==> src/rtl/bloke2b_msg_packer.sv <==
// Purpose : packs a byte stream into 128-byte BLAKE2b blocks and emits them as 16 LE 64-bit words with t and final.
// Latency : a block starts emitting the cycle after finish, or after the first byte offered on a full buffer.
// Backpress: din_ready is low while a full block is held or emitted; m_word/m_idx are held stable while m_ready=0.
//
// Ports:
//   clk, rst_n              clock, asynchronous active-low reset
//   start, finish           one-cycle message start / end pulses
//   din, din_valid/ready    input byte handshake
//   m_word, m_idx           current block word and its index (0..15)
//   m_valid/m_ready         output word handshake
//   m_last                  m_idx == 15
//   m_final                 block is the last of the message
//   m_t                     message bytes up to and including this block
// Optional (BLOKE2B_PACKER_STATS_EN):
//   blk_cnt                 saturating count of blocks emitted since start
//   ovf_drop                sticky: a held-back byte was dropped by a coincident finish
module bloke2b_msg_packer #(
    parameter int CNT_W = 64,
    parameter int WORDS = 16
) (
    input  logic             clk,
    input  logic             rst_n,
    input  logic             start,
    input  logic             finish,
    input  logic [7:0]       din,
    input  logic             din_valid,
    output logic             din_ready,
    output logic [63:0]      m_word,
    output logic [3:0]       m_idx,
    output logic             m_valid,
    input  logic             m_ready,
    output logic             m_last,
    output logic             m_final,
    output logic [CNT_W-1:0] m_t
`ifdef BLOKE2B_PACKER_STATS_EN
    ,
    output logic [15:0]      blk_cnt,
    output logic             ovf_drop
`endif
);

    localparam int BLK_BYTES = WORDS * 8;
    localparam int FILL_W    = $clog2(BLK_BYTES + 1);
    localparam logic [FILL_W-1:0] FILL_LAST = FILL_W'(BLK_BYTES - 1);
    localparam logic [3:0]        IDX_LAST  = 4'(WORDS - 1);

    typedef enum logic [2:0] {
        S_IDLE,
        S_FILL,
        S_HOLD,
        S_EMIT,
        S_DONE
    } state_t;

    state_t                 r_state;
    state_t                 w_next;
    logic [BLK_BYTES*8-1:0] r_buf;
    logic [FILL_W-1:0]      r_fill;
    logic [CNT_W-1:0]       r_t;
    logic [3:0]             r_idx;
    logic                   r_final;

    logic                   w_byte_xfer;
    logic                   w_word_xfer;
    logic                   w_blk_done;
    logic [FILL_W-2:0]      w_wr_pos;

    assign w_wr_pos    = r_fill[FILL_W-2:0];
    assign w_byte_xfer = din_valid && din_ready;
    assign w_word_xfer = m_valid && m_ready;
    assign w_blk_done  = w_word_xfer && (r_idx == IDX_LAST);

    always_ff @(posedge clk or negedge rst_n) begin
        if (!rst_n) begin
            r_state <= S_IDLE;
        end else begin
            r_state <= w_next;
        end
    end

    always_comb begin
        w_next    = r_state;
        // A start in the same cycle as a byte must not look like a handshake,
        // because the byte would be wiped by the clear.
        din_ready = (r_state == S_FILL) && !start;
        m_valid   = (r_state == S_EMIT);
        m_idx     = r_idx;
        m_word    = m_valid ? r_buf[{r_idx, 6'b000000} +: 64] : 64'd0;
        m_last    = m_valid && (r_idx == IDX_LAST);
        m_final   = m_valid && r_final;
        m_t       = r_t;

        case (r_state)
            S_IDLE: ;
            S_FILL: begin
                // The byte of this cycle is taken first; finish then closes the block.
                if (finish) begin
                    w_next = S_EMIT;
                end else if (w_byte_xfer && (r_fill == FILL_LAST)) begin
                    w_next = S_HOLD;
                end
            end
            // A full block waits here until we know whether it is the last one.
            S_HOLD: begin
                if (finish || din_valid) begin
                    w_next = S_EMIT;
                end
            end
            S_EMIT: begin
                if (w_blk_done) begin
                    w_next = r_final ? S_DONE : S_FILL;
                end
            end
            S_DONE: ;
            default: w_next = S_IDLE;
        endcase

        if (start) begin
            w_next = S_FILL;
        end
    end

    always_ff @(posedge clk or negedge rst_n) begin
        if (!rst_n) begin
            r_buf   <= '0;
            r_fill  <= '0;
            r_t     <= '0;
            r_idx   <= '0;
            r_final <= 1'b0;
        end else if (start) begin
            r_buf   <= '0;
            r_fill  <= '0;
            r_t     <= '0;
            r_idx   <= '0;
            r_final <= 1'b0;
        end else begin
            case (r_state)
                S_FILL: begin
                    if (w_byte_xfer) begin
                        r_buf[{w_wr_pos, 3'b000} +: 8] <= din;
                        r_fill                         <= r_fill + 1'b1;
                        r_t                            <= r_t + 1'b1;
                    end
                    if (finish) begin
                        r_final <= 1'b1;
                    end
                end
                S_HOLD: begin
                    if (finish) begin
                        r_final <= 1'b1;
                    end
                end
                S_EMIT: begin
                    if (w_word_xfer) begin
                        r_idx <= r_idx + 4'd1;
                    end
                    // Zero the buffer so the next block's unfilled tail pads with zeros.
                    if (w_blk_done && !r_final) begin
                        r_buf  <= '0;
                        r_fill <= '0;
                    end
                end
                default: ;
            endcase
        end
    end

`ifdef BLOKE2B_PACKER_STATS_EN
    logic [15:0] r_blk_cnt;
    logic        r_ovf_drop;

    always_ff @(posedge clk or negedge rst_n) begin
        if (!rst_n) begin
            r_blk_cnt  <= '0;
            r_ovf_drop <= 1'b0;
        end else if (start) begin
            r_blk_cnt  <= '0;
            r_ovf_drop <= 1'b0;
        end else begin
            if (w_blk_done && (r_blk_cnt != 16'hFFFF)) begin
                r_blk_cnt <= r_blk_cnt + 16'd1;
            end
            if ((r_state == S_HOLD) && finish && din_valid) begin
                r_ovf_drop <= 1'b1;
            end
        end
    end

    assign blk_cnt  = r_blk_cnt;
    assign ovf_drop = r_ovf_drop;
`endif

endmodule

==> config.mk <==
export PLATFORM = asap7
export DESIGN_NAME = bloke2b_msg_packer
export DESIGN_NICKNAME = d
export VERILOG_FILES = /design/src/rtl/bloke2b_msg_packer.sv
export SDC_FILE = /design/constraint.sdc
export NUM_CORES = 2
export LEC_CHECK = 0
export ABC_AREA = 1
export BUFFER_PORTS_ARGS = -buffer_cell BUFx4_ASAP7_75t_R
export CAP_MARGIN = 20
export CELL_PAD_IN_SITES_DETAIL_PLACEMENT = 0
export CELL_PAD_IN_SITES_GLOBAL_PLACEMENT = 2
export CORE_ASPECT_RATIO = 0.7
export CORE_MARGIN = 1
export CORE_UTILIZATION = 44
export CORNER = TC
export DETAILED_ROUTE_END_ITERATION = 12
export GPL_ROUTABILITY_DRIVEN = 0
export GPL_TIMING_DRIVEN = 0
export HOLD_SLACK_MARGIN = 12.0
export PLACE_DENSITY = 0.84
export SLEW_MARGIN = 20
export SYNTH_ARGS = -nofsm -noshare
export SYNTH_HDL_FRONTEND = slang
export SYNTH_SLANG_ARGS = --single-unit
export TNS_END_PERCENT = 1
==> constraint.sdc <==
# times in ps, capacitances in fF
create_clock -name clk -period 475 [get_ports clk]
set_input_delay 47.5 -clock clk [delete_from_list [all_inputs] [get_ports clk]]
set_output_delay 47.5 -clock clk [all_outputs]
set_load 0.5 [all_outputs]
==> asap7_excerpts/config.mk <==
# Excerpt of asap7/config.mk
# A value set with ?= is a default, which the design's own settings replace.
export DONT_USE_CELLS          = *x1p*_ASAP7* *xp*_ASAP7*
export DONT_USE_CELLS          += SDF* ICG*
export IO_PLACER_H             ?= M4
export IO_PLACER_V             ?= M5
export PLACE_DENSITY ?= 0.60
export MIN_ROUTING_LAYER       ?= M2
export MIN_CLK_ROUTING_LAYER   ?= M4
export MAX_ROUTING_LAYER       ?= M7
==> asap7_excerpts/tech.lef <==
# Excerpt of asap7/lef/asap7_tech_1x_201209.lef
LAYER M2
  TYPE ROUTING ;
  DIRECTION HORIZONTAL ;
  WIDTH 0.018 ;
  PITCH 0.045 0.036 ;
END M2
LAYER M3
  TYPE ROUTING ;
  DIRECTION VERTICAL ;
  PITCH 0.036 ;
  WIDTH 0.018 ;
END M3
LAYER M4
  TYPE ROUTING ;
  DIRECTION HORIZONTAL ;
  PITCH 0.048 ;
  WIDTH 0.024 ;
END M4
LAYER M5
  TYPE ROUTING ;
  DIRECTION VERTICAL ;
  PITCH 0.048 ;
  WIDTH 0.024 ;
END M5
LAYER M6
  TYPE ROUTING ;
  DIRECTION HORIZONTAL ;
  PITCH 0.064 ;
  WIDTH 0.032 ;
END M6
LAYER M7
  TYPE ROUTING ;
  DIRECTION VERTICAL ;
  PITCH 0.064 ;
  WIDTH 0.032 ;
  TYPE ROUTING ;
  DIRECTION VERTICAL ;
END M7
# Excerpt of asap7/lef/asap7sc7p5t_28_R_1x_220121a.lef
SITE asap7sc7p5t
  CLASS CORE ;
  SIZE 0.054 BY 0.270 ;
END asap7sc7p5t
==> asap7_excerpts/setRC.tcl <==
# Excerpt of asap7/setRC.tcl
# kohm/um and fF/um, for estimates until the routed wires are extracted.
set_layer_rc -layer M2 -resistance 4.62311E-02 -capacitance 1.84542E-01
set_layer_rc -layer M3 -resistance 3.63251E-02 -capacitance 1.53955E-01
set_layer_rc -layer M4 -resistance 2.03083E-02 -capacitance 1.89434E-01
set_layer_rc -layer M5 -resistance 1.93005E-02 -capacitance 1.71593E-01
set_layer_rc -layer M6 -resistance 1.18619E-02 -capacitance 1.76146E-01
set_layer_rc -layer M7 -resistance 1.25311E-02 -capacitance 1.47030E-01
set_wire_rc -signal -resistance 3.23151E-02 -capacitance 1.73323E-01
set_wire_rc -clock -resistance 5.13971E-02 -capacitance 1.44549E-01
==> asap7_excerpts/cells.lib <==
/* Excerpt of the cell library that the flow read, with its values unchanged. Cells: for some kinds
   of gate, the type with the most instances after synthesis. It also covers part of the worst setup
   path after layout. Some of that path's arcs have their delay table, with only the index points
   near the path's slews and loads. Where several tables fit an arc's edges, the slowest sets its
   delay; tables that set no delay on this path are left out. The other tables are samples, cut to
   their first index points. Units and nominal conditions, the same in each file, are given once.
   Everything else is left out. */
/* asap7/lib/NLDM/asap7sc7p5t_AO_RVT_TT_nldm_211120.lib.gz */
library (asap7sc7p5t_AO_RVT_TT_nldm_211120) {
  delay_model : table_lookup;
  capacitive_load_unit (1,ff);
  leakage_power_unit : "1pW";
  time_unit : "1ps";
  voltage_unit : "1V";
  nom_temperature : 25;
  nom_voltage : 0.7;
  operating_conditions (PVT_0P7V_25C) {
    process : 1;
    temperature : 25;
    voltage : 0.7;
  }
  lu_table_template (delay_template_7x7_x1) {
    variable_1 : input_net_transition;
    variable_2 : total_output_net_capacitance;
  }
  cell (AOI21x1_ASAP7_75t_R) {
    area : 0.11664;
    pin (Y) {
      direction : output;
      function : "(!A1 * !B) + (!A2 * !B)";
      timing () {
        related_pin : "A2";
        timing_sense : negative_unate;
        timing_type : combinational;
        cell_rise (delay_template_7x7_x1) {
          index_1 ("20, 40");
          index_2 ("1.44, 2.88");
          values ( \
            "17.1697, 22.8172", \
            "21.3561, 27.8388" \
          );
        }
      }
    }
    pin (A1) {
      direction : input;
      capacitance : 1.11252;
      rise_capacitance : 1.09883;
      fall_capacitance : 1.11252;
    }
    pin (A2) {
      direction : input;
      capacitance : 0.963289;
      rise_capacitance : 0.963289;
      fall_capacitance : 0.962465;
    }
    pin (B) {
      direction : input;
      capacitance : 1.13437;
      rise_capacitance : 1.13437;
      fall_capacitance : 1.1324;
    }
  }
}
/* asap7/lib/NLDM/asap7sc7p5t_INVBUF_RVT_TT_nldm_220122.lib.gz */
library (asap7sc7p5t_INVBUF_RVT_TT_nldm_211120) {
  lu_table_template (delay_template_7x7_x1) {
    variable_1 : input_net_transition;
    variable_2 : total_output_net_capacitance;
  }
  cell (BUFx4f_ASAP7_75t_R) {
    area : 0.11664;
    pin (Y) {
      direction : output;
      function : "A";
      timing () {
        related_pin : "A";
        timing_sense : positive_unate;
        timing_type : combinational;
        cell_fall (delay_template_7x7_x1) {
          index_1 ("10, 20, 40");
          index_2 ("5.76, 11.52");
          values ( \
            "22.2991, 27.5197", \
            "25.9408, 31.1485", \
            "32.2832, 37.5894" \
          );
        }
      }
    }
    pin (A) {
      direction : input;
      capacitance : 1.00419;
      rise_capacitance : 1.00419;
      fall_capacitance : 1.00375;
    }
  }
  cell (INVx1_ASAP7_75t_R) {
    area : 0.04374;
    leakage_power () {
      value : 51.1588;
    }
    pin (Y) {
      direction : output;
      function : "!A";
    }
    pin (A) {
      direction : input;
      capacitance : 0.619928;
      rise_capacitance : 0.619928;
      fall_capacitance : 0.619647;
    }
  }
}
/* asap7/lib/NLDM/asap7sc7p5t_OA_RVT_TT_nldm_211120.lib.gz */
library (asap7sc7p5t_OA_RVT_TT_nldm_211120) {
  lu_table_template (delay_template_7x7_x1) {
    variable_1 : input_net_transition;
    variable_2 : total_output_net_capacitance;
  }
  power_lut_template (power_template_7x7_x1) {
    variable_1 : input_transition_time;
    variable_2 : total_output_net_capacitance;
  }
  cell (OAI21x1_ASAP7_75t_R) {
    area : 0.11664;
    leakage_power () {
      value : 140.085;
    }
    pin (Y) {
      direction : output;
      function : "(!A1 * !A2) + (!B)";
      timing () {
        related_pin : "B";
        timing_sense : negative_unate;
        timing_type : combinational;
        when : "(!A1 * A2)";
        cell_fall (delay_template_7x7_x1) {
          index_1 ("20, 40, 80, 160");
          index_2 ("0.72, 1.44, 2.88");
          values ( \
            "12.418, 15.0063, 19.373", \
            "15.9785, 19.4435, 25.0625", \
            "20.6534, 25.3402, 32.9824", \
            "26.772, 32.9743, 43.1117" \
          );
        }
      }
      internal_power () {
        related_pin : "B";
        when : "(!A1 * A2)";
        rise_power (power_template_7x7_x1) {
          index_1 ("5, 10");
          index_2 ("0.72, 1.44, 2.88");
          values ( \
            "0.340016, 0.343668, 0.349536", \
            "0.330112, 0.336726, 0.33913" \
          );
        }
      }
    }
    pin (A1) {
      direction : input;
      capacitance : 1.1124;
      rise_capacitance : 1.1124;
      fall_capacitance : 1.09705;
    }
    pin (A2) {
      direction : input;
      capacitance : 0.952497;
      rise_capacitance : 0.952497;
      fall_capacitance : 0.952422;
    }
    pin (B) {
      direction : input;
      capacitance : 1.25069;
      rise_capacitance : 1.24855;
      fall_capacitance : 1.25069;
    }
  }
}
/* asap7/lib/NLDM/asap7sc7p5t_SEQ_RVT_TT_nldm_220123.lib */
library (asap7sc7p5t_SEQ_RVT_TT_nldm_220123) {
  power_lut_template (passive_power_template_7x1) {
    variable_1 : input_transition_time;
  }
  cell (DFFASRHQNx1_ASAP7_75t_R) {
    area : 0.37908;
    leakage_power () {
      value : 288.555;
    }
    pin (QN) {
      direction : output;
      function : "IQN";
    }
    pin (CLK) {
      direction : input;
      capacitance : 0.462899;
      rise_capacitance : 0.462899;
      fall_capacitance : 0.461096;
      internal_power () {
        when : "(!D * !RESETN * !SETN * !QN)";
        rise_power (passive_power_template_7x1) {
          index_1 ("5, 10");
          values ( \
            "0.267014, 0.264108" \
          );
        }
      }
    }
    pin (D) {
      direction : input;
      capacitance : 0.561679;
      rise_capacitance : 0.561679;
      fall_capacitance : 0.558755;
    }
    pin (RESETN) {
      direction : input;
      capacitance : 0.73979;
      rise_capacitance : 0.73979;
      fall_capacitance : 0.737324;
    }
    pin (SETN) {
      direction : input;
      capacitance : 1.07945;
      rise_capacitance : 1.07724;
      fall_capacitance : 1.07945;
    }
    ff (IQN,IQNN) {
      clear : "!SETN";
      clocked_on : "CLK";
      next_state : "!D";
      preset : "!RESETN";
    }
  }
}
/* asap7/lib/NLDM/asap7sc7p5t_SIMPLE_RVT_TT_nldm_211120.lib.gz */
library (asap7sc7p5t_SIMPLE_RVT_TT_nldm_211120) {
  lu_table_template (delay_template_7x7_x1) {
    variable_1 : input_net_transition;
    variable_2 : total_output_net_capacitance;
  }
  cell (AND3x1_ASAP7_75t_R) {
    area : 0.08748;
    pin (Y) {
      direction : output;
      function : "(A * B * C)";
      timing () {
        related_pin : "A";
        timing_sense : positive_unate;
        timing_type : combinational;
        cell_fall (delay_template_7x7_x1) {
          index_1 ("20, 40, 80");
          index_2 ("0.72, 1.44");
          values ( \
            "18.9512, 21.6271", \
            "23.537, 26.3348", \
            "29.7724, 32.7589" \
          );
        }
      }
    }
    pin (A) {
      direction : input;
      capacitance : 0.589755;
      rise_capacitance : 0.589102;
      fall_capacitance : 0.589755;
    }
    pin (B) {
      direction : input;
      capacitance : 0.553015;
      rise_capacitance : 0.553015;
      fall_capacitance : 0.541101;
    }
    pin (C) {
      direction : input;
      capacitance : 0.55229;
      rise_capacitance : 0.55229;
      fall_capacitance : 0.539277;
    }
  }
  cell (NAND2x1_ASAP7_75t_R) {
    area : 0.08748;
    leakage_power () {
      value : 91.2355;
    }
    pin (Y) {
      direction : output;
      function : "(!A) + (!B)";
    }
    pin (A) {
      direction : input;
      capacitance : 0.990183;
      rise_capacitance : 0.990183;
      fall_capacitance : 0.953971;
    }
    pin (B) {
      direction : input;
      capacitance : 0.990331;
      rise_capacitance : 0.988843;
      fall_capacitance : 0.990331;
    }
  }
  cell (NOR2x1_ASAP7_75t_R) {
    area : 0.08748;
    leakage_power () {
      value : 82.0628;
    }
    pin (Y) {
      direction : output;
      function : "(!A * !B)";
      timing () {
        related_pin : "B";
        timing_sense : negative_unate;
        timing_type : combinational;
        cell_rise (delay_template_7x7_x1) {
          index_1 ("5, 10, 20");
          index_2 ("2.88, 5.76, 11.52");
          values ( \
            "16.8677, 28.0452, 50.4656", \
            "18.3724, 29.6078, 52.0548", \
            "21.623, 32.8967, 55.2697" \
          );
        }
      }
    }
    pin (A) {
      direction : input;
      capacitance : 1.00136;
      rise_capacitance : 0.963743;
      fall_capacitance : 1.00136;
    }
    pin (B) {
      direction : input;
      capacitance : 1.01718;
      rise_capacitance : 1.01718;
      fall_capacitance : 1.01471;
    }
  }
}
# Use of the excerpt's cells after synthesis
# synth_cell_usage
cell_type	count	area_um2
OAI21x1	1426	166.329
NAND2x1	1189	104.014
DFFASRHQNx1	1104	418.504
INVx1	829	36.260
NOR2x1	610	53.363
AOI21x1	347	40.474
AND3x1	178	15.571
BUFx4f	7	0.816
types not in the excerpt (29)	2095	210.214
all cells	7785	1045.546

# Slew, load and delay along the final worst setup path
# Loads are pin plus wire capacitance. Wire resistance can move a delay away from a plain table lookup.
# layout_launch
kind	register -> output
launch_clk_at_ps	107.7
# layout_path_arcs
cell_type	arc	edges	wire_delay_in_ps	input_transition_ps	fanout	output_load_fF	arc_delay_ps
DFFASRHQNx1	CLK->QN	rise->rise	0.0	17.8	4	4.59	77.4
BUFx3	A->Y	rise->rise	0.5	56.1	1	1.30	28.2
INVx2	A->Y	rise->fall	0.1	10.0	2	2.21	8.6
BUFx3	A->Y	fall->fall	0.1	9.9	2	2.81	20.4
BUFx4f	A->Y	fall->fall	0.2	11.2	4	8.91	24.1
BUFx3	A->Y	fall->fall	3.3	23.8	5	7.90	31.0
AO21x1	B->Y	fall->fall	2.2	24.6	1	1.74	29.6
AO21x1	B->Y	fall->fall	0.3	17.8	1	2.38	30.3
AND3x1	A->Y	fall->fall	0.6	21.8	1	1.22	21.2
NOR2x1	B->Y	fall->rise	0.1	13.0	1	3.73	22.2
OAI21x1	B->Y	rise->fall	1.3	50.3	1	1.03	18.8
AOI21x1	A2->Y	fall->rise	0.1	20.3	1	2.36	20.6
BUFx4f	A->Y	rise->rise	0.6	38.9	1	0.85	23.9
# layout_path_end
t_arrival_ps	473.5
required_ps	427.5
path_slack_ps	-46.0

==> impl_results.html <==
<table>
<tr><th>Metric</th><th>Value</th></tr>
<tr><th colspan="2">Global route</th></tr>
<tr><td>First-pass GRT wire length</td><td>56.4 mm</td></tr>
<tr><td>GRT Util Overall</td><td>19.4%</td></tr>
<tr><td>M4 routing resource usage after global routing</td><td>15.0%</td></tr>
<tr><td>M3 Resource Use GR</td><td>33.0%</td></tr>
<tr><td>Layer carrying the most global-route usage</td><td>M2</td></tr>
<tr><td>Via count of the first global-routing pass</td><td>69,500</td></tr>
<tr><td>Global route total overflow</td><td>0</td></tr>
<tr><td>M2 track demand over resource</td><td>44.6%</td></tr>
<tr><td>Maximum number of pins on one net before global-route repair</td><td>101</td></tr>
<tr><th colspan="2">Clock tree</th></tr>
<tr><td>H-tree depth reported by CTS</td><td>2</td></tr>
<tr><td>Buffer cell driving the clock tree root</td><td>BUFx16f</td></tr>
<tr><td>Clock slew seen by the registers of the worst setup and hold paths</td><td>18 ps</td></tr>
<tr><td>Buffer depth of the longest clock path</td><td>3</td></tr>
<tr><td>Sink Count</td><td>1,104</td></tr>
<tr><td>Number of buffers created by CTS</td><td>61</td></tr>
<tr><td>Clock latency on the worst-skew pair</td><td>113 ps</td></tr>
<tr><td>Clock tree from TritonCTS</td><td>done</td></tr>
<tr><th colspan="2">Timing</th></tr>
<tr><td>Final-report setup violation count</td><td>807</td></tr>
<tr><td>Shortest clock period the worst path allows after layout</td><td>521 ps</td></tr>
<tr><td>Measured slew at the worst slew-check pin</td><td>286 ps</td></tr>
<tr><td>Period utilisation layout</td><td>110%</td></tr>
<tr><td>Final count of hold timing violations</td><td>0</td></tr>
<tr><td>Setup repair after global routing missed its margin</td><td>true</td></tr>
<tr><td>Worst hold margin</td><td>23.4 ps</td></tr>
<tr><td>Relative slew margins</td><td>10.7%</td></tr>
<tr><td>Max-slew violations</td><td>0</td></tr>
<tr><td>Highest Clock Rate</td><td>1920 MHz</td></tr>
<tr><td>Worst clock skew</td><td>18.3 ps</td></tr>
<tr><td>Slack of the critical path</td><td>-46.0 ps</td></tr>
<tr><th colspan="2">Drt</th></tr>
<tr><td>Drt initial violations</td><td>2,101</td></tr>
<tr><td>Via count</td><td>88,100</td></tr>
<tr><td>Detail-routed via count per cell</td><td>9.13</td></tr>
<tr><td>Residual antenna-violating net count after detailed routing</td><td>0</td></tr>
<tr><td>Length of the first detailed-routing pass in iterations</td><td>8</td></tr>
<tr><td>DRC Markers</td><td>0</td></tr>
<tr><td>Routed length per placed instance</td><td>4.50 um</td></tr>
<tr><td>Total wire length after detailed routing</td><td>43.4 mm</td></tr>
<tr><th colspan="2">Critical path</th></tr>
<tr><td>WP data arrival</td><td>473 ps</td></tr>
<tr><td>Setup slack of the most critical reg-to-reg path</td><td>-40 ps</td></tr>
<tr><td>Worst Setup Start Kind</td><td>register</td></tr>
<tr><td>Required @ worst endpoint</td><td>428 ps</td></tr>
<tr><td>Critical path endpoint category</td><td>primary output</td></tr>
<tr><td>Peak fanout along the critical path</td><td>5</td></tr>
<tr><td>Critical Setup Path Class</td><td>reg -&gt; out</td></tr>
<tr><th colspan="2">Yosys</th></tr>
<tr><td>Synth area leader</td><td>DFFASRHQNx1</td></tr>
<tr><td>Netlist area before placement</td><td>0.00105 sq mm</td></tr>
<tr><td>Syn_area_per_cell</td><td>0.134 sq um</td></tr>
<tr><td>Post-synthesis cell type count</td><td>37</td></tr>
<tr><td>Number of synthesis warnings</td><td>1</td></tr>
<tr><td>Top cell type's share of synthesized area</td><td>40.0%</td></tr>
<tr><td>Post-synthesis sequential element count</td><td>1,104</td></tr>
<tr><td>Leading register cell type out of synthesis</td><td>DFFASRHQNx1</td></tr>
<tr><td>Leading cell types by total area after synthesis</td><td>DFFASRHQNx1 (40%), OAI21x1 (16%), NAND2x1 (9.9%), NOR2x1 (5.1%), AOI21x1 (3.9%)</td></tr>
<tr><td>Fraction of registers with async set or reset after synthesis</td><td>100%</td></tr>
<tr><td>Sequential element share of the synthesized area</td><td>40.0%</td></tr>
<tr><td>Most common cell in the synthesized netlist</td><td>OAI21x1</td></tr>
<tr><td>Top cell types by occurrence after synthesis</td><td>OAI21x1 (1,426), NAND2x1 (1,189), DFFASRHQNx1 (1,104), INVx1 (829), NOR2x1 (610)</td></tr>
<tr><td>Syn Inst Count</td><td>7,785</td></tr>
<tr><th colspan="2">Power</th></tr>
<tr><td>Power per unit of standard cell area</td><td>7050 mW/mm^2</td></tr>
<tr><td>Leakage</td><td>915 nW</td></tr>
<tr><td>Overall Power</td><td>8.31 mW</td></tr>
<tr><td>Peak ir drop on the vdd network</td><td>5260 uV</td></tr>
<tr><th colspan="2">Status</th></tr>
<tr><td>Violations in the final reports</td><td>negative setup slack</td></tr>
<tr><td>Result of the run</td><td>complete, but fails checks</td></tr>
<tr><th colspan="2">Placed design</th></tr>
<tr><td>Detailed placement HPWL</td><td>33.8 mm</td></tr>
<tr><td>Count of input and output buffers</td><td>143</td></tr>
<tr><th colspan="2">Die</th></tr>
<tr><td>Count of boundary I/O pins</td><td>150</td></tr>
<tr><td>Die Width</td><td>60.3 um</td></tr>
<tr><td>Area enclosed by the die boundary</td><td>0.00258 sq mm</td></tr>
<tr><td>Number of rows in the core area</td><td>150</td></tr>
<tr><td>Core area</td><td>0.00236 sq mm</td></tr>
<tr><td>Die span in y</td><td>42.8 um</td></tr>
<tr><td>Effective utilization at floorplan</td><td>44.3%</td></tr>
<tr><th colspan="2">Worst hold path</th></tr>
<tr><td>Min-delay worst type</td><td>in -&gt; async</td></tr>
<tr><th colspan="2">Finish</th></tr>
<tr><td>Layout Utilization</td><td>50.0%</td></tr>
<tr><td>Number of antenna repair diodes</td><td>0</td></tr>
<tr><td>Total number of nets in the final design</td><td>9,165</td></tr>
<tr><td>Fraction of layout cells with a size suffix above 1</td><td>14.1%</td></tr>
<tr><td>P&amp;R area growth vs syn</td><td>12.9%</td></tr>
<tr><th colspan="2">Run</th></tr>
<tr><td>Max Cap Viol</td><td>0</td></tr>
</table>
cell families after synthesis:
family,Yosys count,synth area share (%)
compound gates,2579,28.3
flops,1104,40.0
simple gates,2694,23.9
xor+xnor,5,0.0767
other cells,1,0.00418
buf+inv,1402,7.67
layout by cell type, fill, tap and decap left out, drive strengths merged:
cell type,Yosys,routed
AND2,190,190
AND3,178,178
AND4,90,90
AND5,6,6
AO21,437,437
AO22,6,6
AO221,63,63
AOI21,347,347
AOI22,49,49
BUF,565,858
CKINVDC,0,2
DFFASRHQN,1104,1104
INV,837,856
NAND2,1196,1196
NAND3,105,105
NOR2,632,632
NOR3,32,32
OA21,62,62
OA211,3,3
OA22,58,58
OAI21,1426,1426
OAI22,128,128
OR2,13,13
OR3,176,176
OR4,74,74
OR5,2,2
TIEHI,1,1104
XOR2,5,5
worst paths after layout:
| kind | startpoint | endpoint | cells past startpoint |
|---|---|---|---|
| setup / recovery | m_idx[1] | m_word[22] | 12 |
| hold / removal | rst_n | m_t[24] | 7 |
| setup reg to reg | r_fill[0] | r_buf[302] | 10 |
| hold reg to reg | r_buf[218] | r_buf[218] | 1 |
| max in group asynchronous | rst_n | r_buf[280] | 11 |
| min in group clk | din[6] | r_buf[950] | 4 |
per-layer routing:
| layer | wire length [um] | vias to the layer above |
|---|---|---|
| M7 | 83 | - |
| M6 | 465 | 16 |
| M5 | 1150 | 196 |
| M4 | 9070 | 1026 |
| M3 | 18000 | 9288 |
| M2 | 14700 | 50200 |
| M1 | - | 27400 |
registers in the layout (all words and copies together), names as in the netlist:
register  count
r_final       1
r_fill        8
m_t          64
r_state       3
r_buf      1024
m_idx         4
layout make-up:
type / instances / area [sq um]
buffer: 565 / 54.2
clock buffer: 93 / 31.8
clock inverter: 21 / 2.35
fill: 12700 / 1180
inverter: 837 / 37.1
multi-input combinational: 5278 / 549
sequential: 1104 / 419
tap: 452 / 13.2
tie: 1104 / 48.3
timing repair buffer: 200 / 25.2
what timing repair did:
item | in CTS | in global routing
pin swaps | 31 | 14
hold endpoints to repair | 314 | 0
hold buffers | 26 | 0
gates cloned | 0 | 2
endpoints found under the setup margin | 1104 | 1015
setup buffers | 12 | 4
critical path, cell delays in order, from the launching register on:
cell and delay, ps:
DFFASRHQNx1 77, BUFx3 28, INVx2 9, BUFx3 20
BUFx4f 24, BUFx3 31, AO21x1 30, AO21x1 30
AND3x1 21, NOR2x1 22, OAI21x1 19, AOI21x1 21
BUFx4f 24
report_power, final:
group	leakage (nW)	internal, mW	switching [mW]
Sequential	155	1.51	0.0116
Combinational	708	0.862	3.34
Clock	53.1	1.51	1.08
Total	915	3.88	4.43
stage by stage:
step | TNS, ps | std cells | worst slack, ps | cell area (sq um)
2_1_floorplan | 0 | 8888 | 80.8 | 1090
3_3_place_gp | -838632 | 9483 | -894 | 1120
3_5_place_dp | -79600 | 9495 | -148 | 1130
4_1_cts | -2896 | 9647 | -37.0 | 1170
5_1_grt | -5268 | 9654 | -48.7 | 1180
6_report | -9971 | 9654 | -46.0 | 1180
(Power assumes the default switching activity.)
